## src/rtl/fetch_stage.sv

```systemverilog
// Instruction-fetch stage with PC, halt FSM and IF/ID pipeline register.
// Single-cycle memory handshake: a fetch is accepted when imem_req & imem_valid.
module fetch_stage #(
  parameter int unsigned      WIDTH     = 16,
  parameter logic [WIDTH-1:0] RESET_PC  = 16'h0000,
  parameter logic [WIDTH-1:0] NOP_INSTR = 16'hB800
) (
  input  logic             clk,
  input  logic             reset,
  input  logic             stallF,
  input  logic             stallD,
  input  logic             flushD,
  input  logic             pcsrcE,
  input  logic [WIDTH-1:0] pcbranchE,
  input  logic             jumpD,
  input  logic [WIDTH-1:0] pcjumpD,
  input  logic             haltD,
  output logic             imem_req,
  output logic [WIDTH-1:0] imem_addr,
  input  logic             imem_valid,
  input  logic [WIDTH-1:0] imem_rdata,
  output logic [WIDTH-1:0] instrD,
  output logic [WIDTH-1:0] pcplus1D,
  output logic             validD,
  output logic             haltedF,
  output logic [15:0]      fetch_cnt
);

  typedef enum logic {RUN, HALTED} state_t;

  state_t           state, state_next;
  logic [WIDTH-1:0] pcF, pc_next, pcplus1F;
  logic [WIDTH-1:0] instr_next, pcplus1_next;
  logic             valid_next;
  logic             accept, jtaken;

  assign pcplus1F  = pcF + 1'b1;
  assign imem_req  = (state == RUN) && !stallF;
  assign imem_addr = pcF;
  assign accept    = imem_req && imem_valid;
  assign jtaken    = jumpD && validD && !stallD && !flushD;
  assign haltedF   = (state == HALTED);

  always_comb begin
    state_next = state;
    if (state == RUN && haltD && validD && !flushD && !pcsrcE && !stallD)
      state_next = HALTED;
  end

  always_comb begin
    pc_next = pcF;
    if (state == HALTED)  pc_next = pcF;
    else if (pcsrcE)      pc_next = pcbranchE;
    else if (stallF)      pc_next = pcF;
    else if (jtaken)      pc_next = pcjumpD;
    else if (accept)      pc_next = pcplus1F;
  end

  // Redirects squash whatever was fetched this cycle; pcplus1D is left as-is on a bubble.
  always_comb begin
    instr_next   = NOP_INSTR;
    pcplus1_next = pcplus1D;
    valid_next   = 1'b0;
    if (flushD || pcsrcE || jtaken) begin
      instr_next = NOP_INSTR;
      valid_next = 1'b0;
    end else if (stallD) begin
      instr_next = instrD;
      valid_next = validD;
    end else if (accept) begin
      instr_next   = imem_rdata;
      pcplus1_next = pcplus1F;
      valid_next   = 1'b1;
    end
  end

  always_ff @(posedge clk) begin
    if (reset) begin
      state     <= RUN;
      pcF       <= RESET_PC;
      instrD    <= NOP_INSTR;
      pcplus1D  <= '0;
      validD    <= 1'b0;
      fetch_cnt <= '0;
    end else begin
      state     <= state_next;
      pcF       <= pc_next;
      instrD    <= instr_next;
      pcplus1D  <= pcplus1_next;
      validD    <= valid_next;
      if (accept) fetch_cnt <= fetch_cnt + 16'd1;
    end
  end

  assert property (@(posedge clk) disable iff (reset) !(stallD && !stallF));

endmodule

```

## config.mk

```make
export PLATFORM = asap7
export DESIGN_NAME = fetch_stage
export DESIGN_NICKNAME = d
export VERILOG_FILES = /design/src/rtl/fetch_stage.sv
export SDC_FILE = /design/constraint.sdc
export NUM_CORES = 1
export LEC_CHECK = 0
export BUFFER_PORTS_ARGS = -buffer_cell BUFx2_ASAP7_75t_R
export CORE_UTILIZATION = 53
export CORNER = BC
export CTS_BUF_LIST = BUFx8_ASAP7_75t_R BUFx16f_ASAP7_75t_R
export CTS_CLUSTER_DIAMETER = 8
export DETAILED_ROUTE_END_ITERATION = 16
export PLACE_DENSITY = 0.82
export SLEW_MARGIN = 0
export SYNTH_ARGS = -nofsm -noshare
export SYNTH_HDL_FRONTEND = slang
export SYNTH_SLANG_ARGS = --single-unit
export TNS_END_PERCENT = 50
```

## constraint.sdc

```tcl
# times in ps, capacitances in fF
create_clock -name clk -period 235 [get_ports clk]
set_input_delay 47 -clock clk [delete_from_list [all_inputs] [get_ports clk]]
set_output_delay 47 -clock clk [all_outputs]
set_load 5 [all_outputs]
```

==> results of run 1 <==
-- final cells by class --
| cell class | count | share of cell area, % |
|---|---|---|
| clock inverter | 3 | 0.3081 |
| timing repair buffer | 146 | 16.84 |
| clock buffer | 13 | 3.653 |
| multi-input combinational | 258 | 41.35 |
| tap | 72 | 3.169 |
| sequential | 66 | 29.05 |
| inverter | 85 | 5.634 |
-- how the worst max path moves through the flow --
stage / start / end / slack (ps)
2_1_floorplan: imem_addr[2] / imem_addr[10] / 17
3_3_place_gp: imem_valid / pcplus1D[9] / 11
3_5_place_dp: imem_valid / pcplus1D[6] / 9
4_1_cts: imem_addr[3] / imem_addr[12] / 27
5_1_grt: imem_addr[3] / imem_addr[15] / 20
6_report: imem_addr[3] / imem_addr[15] / 24
-- cell usage after synthesis --
cell type   n  area [um2]
INVx1      84       3.674
DFFHQNx1   66       19.25
AND2x2     33       2.887
NAND2x1    27       2.362
OA211x2    26       3.033
OR3x1      22       1.925
BUFx2      21       1.531
AO21x1     20       1.750
AO22x1     18       2.362
OR4x1      18       1.837
AND3x1     17       1.487
OAI21x1    15       1.750
NOR2x1     12       1.050
XNOR2x2    12       1.925
AND4x1      5      0.5103
AOI211x1    5      0.8748
BUFx3       5      0.4374
OR2x2       5      0.4374
AOI21x1     4      0.4666
OA21x2      4      0.4082
OR5x1       4      0.4666
AO32x1      3      0.3499
NOR3x1      3      0.4811
AO31x2      2      0.4666
AO221x1     1      0.1458
AOI221x1    1      0.2041
BUFx4f      1      0.1166
BUFx6f      1      0.1458
INVx2       1     0.05832
OA31x2      1      0.2187
-- routing by layer --
metal / vias up / part of all wire (%) / global-route usage (%)
M1: 1721 / - / -
M2: 2235 / 36 / 22.32
M3: 334 / 45 / 19.78
M4: 98 / 11 / 4.084
M5: 0 / 7.6 / 5.390
M6: 0 / 0 / 0
M7: - / 0 / 0
-- cells by family after synthesis --
kind of cell,count (synthesis)
and+or+nand+nor,146
buffers and inverters,113
AOI/OAI and AO/OA,100
DFF,66
xor gates and xnor gates,12
-- per-stage QoR --
stage	std cells	hold slack, ps
4_1_cts	643	26.68
3_3_place_gp	627	40.57
2_1_floorplan	437	39.08
6_report	643	28.60
3_5_place_dp	627	41.38
5_1_grt	643	27.65
-- power groups by stage --
stage          Clock (W)  Combinational, W  Sequential (W)
2_1_floorplan          0          0.000120        0.000467
3_3_place_gp           0          0.000171        0.000465
3_5_place_dp           0          0.000172        0.000465
4_1_cts         0.000444          0.000173        0.000453
5_1_grt         0.000458          0.000180        0.000453
6_report        0.000440          0.000173        0.000453
-- flip-flops by register name (all words and copies together) (netlist names) --
register	flops
fetch_cnt	16
imem_addr	16
instrD	16
pcplus1D	16
haltedF	1
validD	1
-- tightest hold or removal path: cells and delay by family --
family	cells	cell delay, ps
compound gates	2	20
buf+inv	1	12
==> impl_metrics.csv, run 1 <==
group,metric,value,unit
drt,ant_nets,0,
drt,detail_route.wirelength,1206,um
clock_network,clkSinkCount,66,
power_and_ir_drop,ir_drop,5.114,mV
worst_setup_path,cp_slowest_cell,"DFFHQNx1",
worst_setup_path,critPathTopFamily,"simple AND/OR/NAND/NOR gates",
worst_setup_path,cpPeakStageDelay,47,ps
min_path,hp-class,"in -> reg",
clock_network,numCtsBuffers,9,
power_and_ir_drop,switchingPower,0.0002697,W
power_and_ir_drop,clkPwrFrac,41.3,%
layout,layout.nets,623,
floorplan,die_width,11.96,um
layout,utilization,68.60,%
layout,regArea,19.25,um2
global_routing,grt_util_all_layers,10.45,%
yosys,yosysUniqueCellTypes,30,
drt,dr_wl_m4,135,um
power_and_ir_drop,power_frac_comb,16.2,%
yosys,synth_fa_ha_area_share,0,%
floorplan,core-area,96.58,um2
sta,hold_viol,0,
clock_network,cts_tree,"built",
power_and_ir_drop,leakagePower,42.22,nW
worst_setup_path,worstPathCellList,"OR5x1, OR4x1, OR3x1, AO31x2, OA211x2",
clock_network,clock_path_buffers,2,
floorplan,ios,124,
drt,dr_wl_m3,547,um
yosys,synth-simple-area-share,25.55,%
sta,finalSetupTns,0,ps
yosys,ys_ff_latch,66,
floorplan,initial_core_util,54.47,%
layout,postLayoutCellArea,66.25,um2
worst_setup_path,worstSetupPathDepth,5,
sta,layout_min_cycle_time,211.4,ps
yosys,synth_cells,437,
worst_setup_path,end_kind,"flip-flop",
layout,fillCellCount,515,
clock_network,h-tree-depth,3,
layout,layout_common_cells,"BUFx2, INVx1, DFFHQNx1",
layout,syn_to_final_growth,25.94,%
sta,finalSetupViolations,0,
min_path,min_to,"imem_addr[14]",
worst_setup_path,crit_arrival,249,ps
power_and_ir_drop,p_per_area,16080,nW/um2
run_status,outcome,"finished clean",
worst_setup_path,rr_endpoint,"imem_addr[15]",
power_and_ir_drop,seq_power_share,42.5,%
drt,drc_errors,0,
drt,drtIter0Drc,82,
worst_setup_path,path_class,"reg -> reg",
clock_network,cts-hold-fix-buffers,0,
clock_network,cts.root.buffer_cell,"BUFx8",
sta,rsz0062_at_grt,"no",
clock_network,clkLatencyLatePin,41,ps
yosys,syn_avg_cell_area,0.1204,um2
worst_setup_path,rrSetupSlack,24,ps
drt,via_per_inst,6.824,
floorplan,fp.dieArea,143.1,um2
worst_setup_path,critPathMaxFanout,5,
power_and_ir_drop,power,0.001065,W
placed_design,place_area,63.63,um2
worst_setup_path,cp-start-kind,"flip-flop",
sta,worst_pin_slew,91.77,ps
global_routing,grt_max_degree,26,
sta,finalCritPeriodShare,89.98,%
yosys,synth_comb_area_leader,"simple AND/OR/NAND/NOR gates",
drt,wl_m2,431,um
sta,max_freq,4729,MHz
min_path,min_from,"pcbranchE[14]",
global_routing,grt_pass1_vias,4162,
sta,slew_violations,0,
yosys,synth_fp_nets,494,
layout,multi_input_area,27.40,um2
global_routing,overflow,0,
yosys,ys_seq_area_share,36.59,%
drt,first_pass_iters,4,
placed_design,post-place-ws,8.649,ps
worst_setup_path,r2r_start,"imem_addr[3]",
min_path,min_path_cells,3,
worst_setup_path,rr_worst_depth,5,
yosys,synthesis.area,52.61,um2
layout,final_common_cell,"BUFx2",
drt,route.vias.total,4388,
sta,layout_setup_ws,23.56,ps
global_routing,grt_first_pass_wirelength,1870,um
clock_network,cts.clk_slew.worst_paths,12,ps
worst_setup_path,cp.buffers_inverters,0,
yosys,synth-compound-area-share,22.87,%
clock_network,postCtsSetupBuffers,0,
worst_setup_path,worstPathRequired,273,ps
drt,post_drt_wl_per_cell,1.876,um
yosys,synth-xor-area-share,3.659,%
placed_design,port_buffers,123,
floorplan,rows,36,
placed_design,dp_hpwl,925.2,um
yosys,ys.warnings.count,1,
sta,fin_skew,2.495,ps
placed_design,gp_congestion,0.5698,
power_and_ir_drop,swShare,25.32,%
layout,drive_above_1_share,43.08,%
sta,max_slew_margin,71.32,%
power_and_ir_drop,cell_internal_pwr,0.0007956,W
layout,diodes,0,
job,cap_violations,0,
clock_network,post_cts_resized,0,
floorplan,die_height,11.96,um
Note: power is estimated with default switching activity, not from simulation.
==> inputs of run 2 (changes only) <==
--- a/config.mk
+++ b/config.mk
@@ -11,7 +11,9 @@
 export CTS_BUF_LIST = BUFx8_ASAP7_75t_R BUFx16f_ASAP7_75t_R
 export CTS_CLUSTER_DIAMETER = 8
 export DETAILED_ROUTE_END_ITERATION = 16
+export GPL_TIMING_DRIVEN = 1
 export PLACE_DENSITY = 0.82
+export RECOVER_POWER = 100
 export SLEW_MARGIN = 0
 export SYNTH_ARGS = -nofsm -noshare
 export SYNTH_HDL_FRONTEND = slang
==> run 2 against run 1 <==
Compared with the run above: critical path depth stayed put; core utilization is 0.36 points lower; combinational power hardly changed; non-clock buffer count stayed put; clock-buffer cell count stayed put; sequential power hardly changed; clock skew is 0.17 ps higher; via count is 0.30% lower; maximum frequency is 0.32% higher; global-route usage stayed put; flip-flop and latch count stayed put; setup slack better by 0.67 ps; critical path type unchanged; largest cell class unchanged.
==> impl_metrics.csv, run 2 (synthesis gave the netlist of run 1 again) <==
group,metric,value,unit
drt,first_pass_iters,4,
sta,max_slew_margin,71.04,%
global_routing,grt_max_degree,26,
floorplan,core-area,96.58,um2
clock_network,cts-hold-fix-buffers,0,
sta,hold_viol,0,
clock_network,post_cts_resized,0,
floorplan,initial_core_util,54.47,%
placed_design,gp_congestion,0.5698,
job,cap_violations,0,
worst_setup_path,rr_worst_depth,5,
drt,detail_route.wirelength,1208,um
clock_network,cts.clk_slew.worst_paths,12,ps
layout,layout.nets,623,
worst_setup_path,critPathMaxFanout,5,
floorplan,rows,36,
layout,drive_above_1_share,42.91,%
clock_network,cts_tree,"built",
min_path,min_path_cells,3,
power_and_ir_drop,leakagePower,41.45,nW
drt,drc_errors,0,
sta,finalCritPeriodShare,89.69,%
sta,finalSetupTns,0,ps
worst_setup_path,path_class,"reg -> reg",
global_routing,grt_pass1_vias,4162,
layout,final_common_cell,"BUFx2",
placed_design,port_buffers,123,
drt,via_per_inst,6.804,
sta,finalSetupViolations,0,
worst_setup_path,r2r_start,"imem_addr[3]",
layout,layout_common_cells,"BUFx2, INVx1, DFFHQNx1",
worst_setup_path,rr_endpoint,"imem_addr[15]",
worst_setup_path,rrSetupSlack,24,ps
floorplan,die_height,11.96,um
layout,diodes,0,
sta,rsz0062_at_grt,"no",
drt,drtIter0Drc,107,
worst_setup_path,cp-start-kind,"flip-flop",
worst_setup_path,worstPathRequired,273,ps
sta,worst_pin_slew,92.67,ps
floorplan,fp.dieArea,143.1,um2
drt,route.vias.total,4375,
run_status,outcome,"finished clean",
drt,post_drt_wl_per_cell,1.879,um
clock_network,h-tree-depth,3,
global_routing,use_m4,4.084,%
worst_setup_path,crit_arrival,249,ps
power_and_ir_drop,ir_drop,5.105,mV
drt,ant_nets,0,
floorplan,die_width,11.96,um
layout,syn_to_final_growth,25.28,%
clock_network,cts.root.buffer_cell,"BUFx8",
clock_network,clkSinkCount,66,
power_and_ir_drop,p_per_area,16130,nW/um2
sta,max_freq,4745,MHz
global_routing,overflow,0,
layout,utilization,68.24,%
clock_network,numCtsBuffers,9,
min_path,min_to,"imem_addr[14]",
clock_network,clock_path_buffers,2,
global_routing,grtUsagem2,22.32,%
min_path,min_from,"pcbranchE[14]",
global_routing,grt_first_pass_wirelength,1870,um
global_routing,busiest_layer,"M2",
floorplan,ios,124,
global_routing,m3_usage,19.78,%
sta,layout_min_cycle_time,210.8,ps
clock_network,clkLatencyLatePin,41,ps
sta,fin_skew,2.669,ps
sta,slew_violations,0,
min_path,hp-class,"in -> reg",
clock_network,postCtsSetupBuffers,0,
global_routing,grt_util_all_layers,10.45,%
placed_design,dp_hpwl,925.2,um
worst_setup_path,end_kind,"flip-flop",
-- run 2: routing by layer --
| metal | vias to the layer above | wire, um |
|---|---|---|
| M3 | 310 | 543 |
| M4 | 95 | 135 |
| M5 | 2 | 95 |
| M7 | - | 0 |
| M1 | 1721 | - |
| M2 | 2247 | 435 |
| M6 | 0 | 0 |
-- run 2: cell type report --
class / instances / area, um2
clock buffer: 13 / 2.420
clock inverter: 3 / 0.2041
fill: 523 / 30.68
inverter: 85 / 3.718
multi-input combinational: 258 / 27.40
sequential: 66 / 19.25
tap: 72 / 2.100
timing repair buffer: 146 / 10.82
-- run 2: critical path, cell delays in order, from the launching register on --
cell and delay (ps):
DFFHQNx1 47, OR5x1 46, OR4x1 43, OR3x1 31
AO31x2 17, OA211x2 21
-- run 2: report_power, final --
group | switching [W] | internal (W) | leakage (nW)
clock | 0.000167 | 0.000273 | 2.28
combinational | 0.0000915 | 0.0000786 | 28.5
sequential | 0.0000113 | 0.000441 | 10.7
-- run 2: how the worst max path moves through the flow --
| stage | end | slack, ps | startpoint |
|---|---|---|---|
| floorplan | imem_addr[10] | 17 | imem_addr[2] |
| global placement | pcplus1D[9] | 11 | imem_valid |
| detailed placement | pcplus1D[6] | 9 | imem_valid |
| CTS | imem_addr[12] | 27 | imem_addr[3] |
| global route | imem_addr[15] | 21 | imem_addr[3] |
| finish | imem_addr[15] | 24 | imem_addr[3] |
-- run 2: stage by stage --
stage,power [W],area [um2],setup WS [ps],hold WS (ps),instances
floorplan,0.0005866,52.60,16.97,39.08,437
global route,0.001088,65.90,20.72,27.64,643
detailed placement,0.0006377,63.63,8.649,41.38,627
global placement,0.0006363,63.63,10.98,40.57,627
CTS,0.001070,66.25,26.53,26.68,643
finish,0.001063,65.90,24.23,28.40,643
==> inputs of run 3 (changes only) <==
==> constraint.sdc (replaced) <==
# times in ps, capacitances in fF
create_clock -name clk -period 235 [get_ports clk]
set_input_delay 11.75 -clock clk [delete_from_list [all_inputs] [get_ports clk]]
set_output_delay 11.75 -clock clk [all_outputs]
set_load 5 [all_outputs]
==> run 3 against run 2 <==
Compared with the run above: worst hold slack worse by 25 ps; setup slack improved by 1.7 ps; clock-buffer cell count fell by 3; power fell by 7.3%; final cell count increased by 2.5%; register-to-register slack improved by 2 ps; routed wire length grew 3.1%; clock skew shrank 0.31 ps; first-iteration DRC count shrank 16%; combinational power is 4% higher; final area up 0.93%.
==> impl_metrics.csv, run 3 (synthesis gave the netlist of run 1 again) <==
group,metric,value,unit
drt,dr_wl_m4,146,um
placed_design,port_buffers,123,
layout,utilization,68.87,%
floorplan,die_height,11.96,um
layout,layout.nets,640,
worst_setup_path,crit_arrival,246,ps
power_and_ir_drop,cell_internal_pwr,0.0007229,W
run_status,outcome,"finished clean",
drt,ant_nets,0,
min_path,min_path_cells,4,
floorplan,fp.dieArea,143.1,um2
global_routing,m3_usage,20.86,%
drt,dr_wl_m3,574,um
sta,worst_pin_slew,93.10,ps
sta,fin_skew,2.354,ps
sta,hold_viol,0,
clock_network,clkLatencyLatePin,40,ps
sta,rsz0062_at_grt,"no",
layout,diodes,0,
placed_design,gp_congestion,0.5817,
worst_setup_path,rr_endpoint,"pcplus1D[9]",
min_path,hp-class,"in -> reg",
placed_design,post-place-ws,23.97,ps
worst_setup_path,worstPathRequired,272,ps
drt,first_pass_iters,4,
power_and_ir_drop,power_frac_comb,17.9,%
floorplan,rows,36,
layout,fillCellCount,524,
power_and_ir_drop,leakagePower,41.47,nW
clock_network,post_cts_resized,0,
layout,final_common_cell,"BUFx2",
global_routing,grt_pass1_vias,4288,
global_routing,use_m4,4.832,%
sta,layout_setup_ws,25.91,ps
worst_setup_path,critPathLaunch,"imem_addr[3]",
sta,layout_min_cycle_time,209.1,ps
drt,wl_m2,434,um
worst_setup_path,cp-start-kind,"flip-flop",
sta,slew_violations,0,
clock_network,cts.root.buffer_cell,"BUFx8",
layout,drive_above_1_share,44.12,%
worst_setup_path,end_kind,"flip-flop",
worst_setup_path,rrSetupSlack,26,ps
power_and_ir_drop,seq_power_share,46.0,%
floorplan,ios,124,
placed_design,dp_hpwl,929.8,um
power_and_ir_drop,p_per_area,14810,nW/um2
layout,syn_to_final_growth,26.44,%
power_and_ir_drop,ir_drop,6.583,mV
sta,finalSetupTns,0,ps
drt,route.vias.total,4379,
floorplan,die_width,11.96,um
clock_network,postCtsSetupBuffers,0,
clock_network,clock_path_buffers,2,
drt,via_per_inst,6.645,
global_routing,grt_max_degree,28,
sta,max_freq,4783,MHz
clock_network,cts.clk_slew.worst_paths,12,ps
clock_network,h-tree-depth,3,
floorplan,core-area,96.58,um2
sta,max_slew_margin,70.91,%
worst_setup_path,r2r_start,"imem_addr[3]",
clock_network,clkSinkCount,66,
power_and_ir_drop,clkPwrFrac,36.1,%
worst_setup_path,rr_worst_depth,6,
floorplan,initial_core_util,54.47,%
global_routing,grtUsagem2,22.87,%
power_and_ir_drop,swShare,26.62,%
global_routing,busiest_layer,"M2",
layout,layout_common_cells,"BUFx2, INVx1, DFFHQNx1",
global_routing,overflow,0,
clock_network,cts-hold-fix-buffers,18,
sta,finalSetupViolations,0,
worst_setup_path,crit_end,"pcplus1D[9]",
sta,finalCritPeriodShare,88.97,%
worst_setup_path,path_class,"reg -> reg",
layout,regArea,19.25,um2
drt,detail_route.wirelength,1246,um
global_routing,grt_first_pass_wirelength,1947,um
worst_setup_path,critPathMaxFanout,5,
clock_network,cts_tree,"built",
power_and_ir_drop,switchingPower,0.0002622,W
drt,drc_errors,0,
drt,post_drt_wl_per_cell,1.891,um
drt,drtIter0Drc,90,
job,cap_violations,0,
global_routing,grt_util_all_layers,10.83,%
layout,multi_input_area,27.40,um2
clock_network,numCtsBuffers,9,
-- run 3: changes by cell type in the layout (fill, tap and decap cells not counted), sizes merged --
cell,previous run,this run
BUF,159,173
INV,88,90
-- run 3: how the worst min path moves through the flow --
| stage | startpoint | endpoint | slack, ps |
|---|---|---|---|
| finish | pcbranchE[4] | imem_addr[4] | 4 |
| global route | pcbranchE[14] | imem_addr[14] | 4 |
| CTS | pcbranchE[4] | imem_addr[4] | 3 |
| detailed placement | pcbranchE[14] | imem_addr[14] | 34 |
| global placement | pcbranchE[14] | imem_addr[14] | 34 |
| floorplan | pcbranchE[14] | imem_addr[14] | 20 |
-- run 3: critical path: stages (launching register included) --
cell and delay [ps]:
DFFHQNx1 45, OR5x1 47, BUFx2 26, OR3x1 26, XNOR2x2 21, OR2x2 16
OA211x2 25
-- run 3: power by group through the flow --
| stage | clock (W) | sequential, W | combinational (W) |
|---|---|---|---|
| after floorplan | 0 | 0.000467 | 0.000120 |
| after global placement | 0 | 0.000466 | 0.000170 |
| after detailed placement | 0 | 0.000466 | 0.000172 |
| after CTS | 0.000358 | 0.000454 | 0.000179 |
| after global routing | 0.000371 | 0.000454 | 0.000183 |
| final | 0.000355 | 0.000454 | 0.000176 |
-- run 3: area by class of cell --
class                      count  share of cell area (%)
clock buffer                  10                   2.630
clock inverter                 5                  0.4165
inverter                      85                   5.590
multi-input combinational    258                   41.19
sequential                    66                   28.93
tap                           72                   3.157
timing repair buffer         163                   18.08
-- run 3: through the flow --
step	hold slack, ps	instance area (um2)	power, W	cells
2_1_floorplan	19.64	52.60	0.0005866	437
3_3_place_gp	33.62	63.48	0.0006359	626
3_5_place_dp	34.30	63.48	0.0006377	626
4_1_cts	3.236	66.82	0.0009903	659
5_1_grt	3.908	66.51	0.001008	659
6_report	3.684	66.51	0.0009852	659
-- run 3: per-layer routing --
| metal | vias to the layer above | part of all wire, % |
|---|---|---|
| M1 | 1754 | - |
| M2 | 2205 | 35 |
| M3 | 318 | 46 |
| M4 | 100 | 12 |
| M5 | 2 | 7.2 |
| M6 | 0 | 0 |
| M7 | - | 0 |
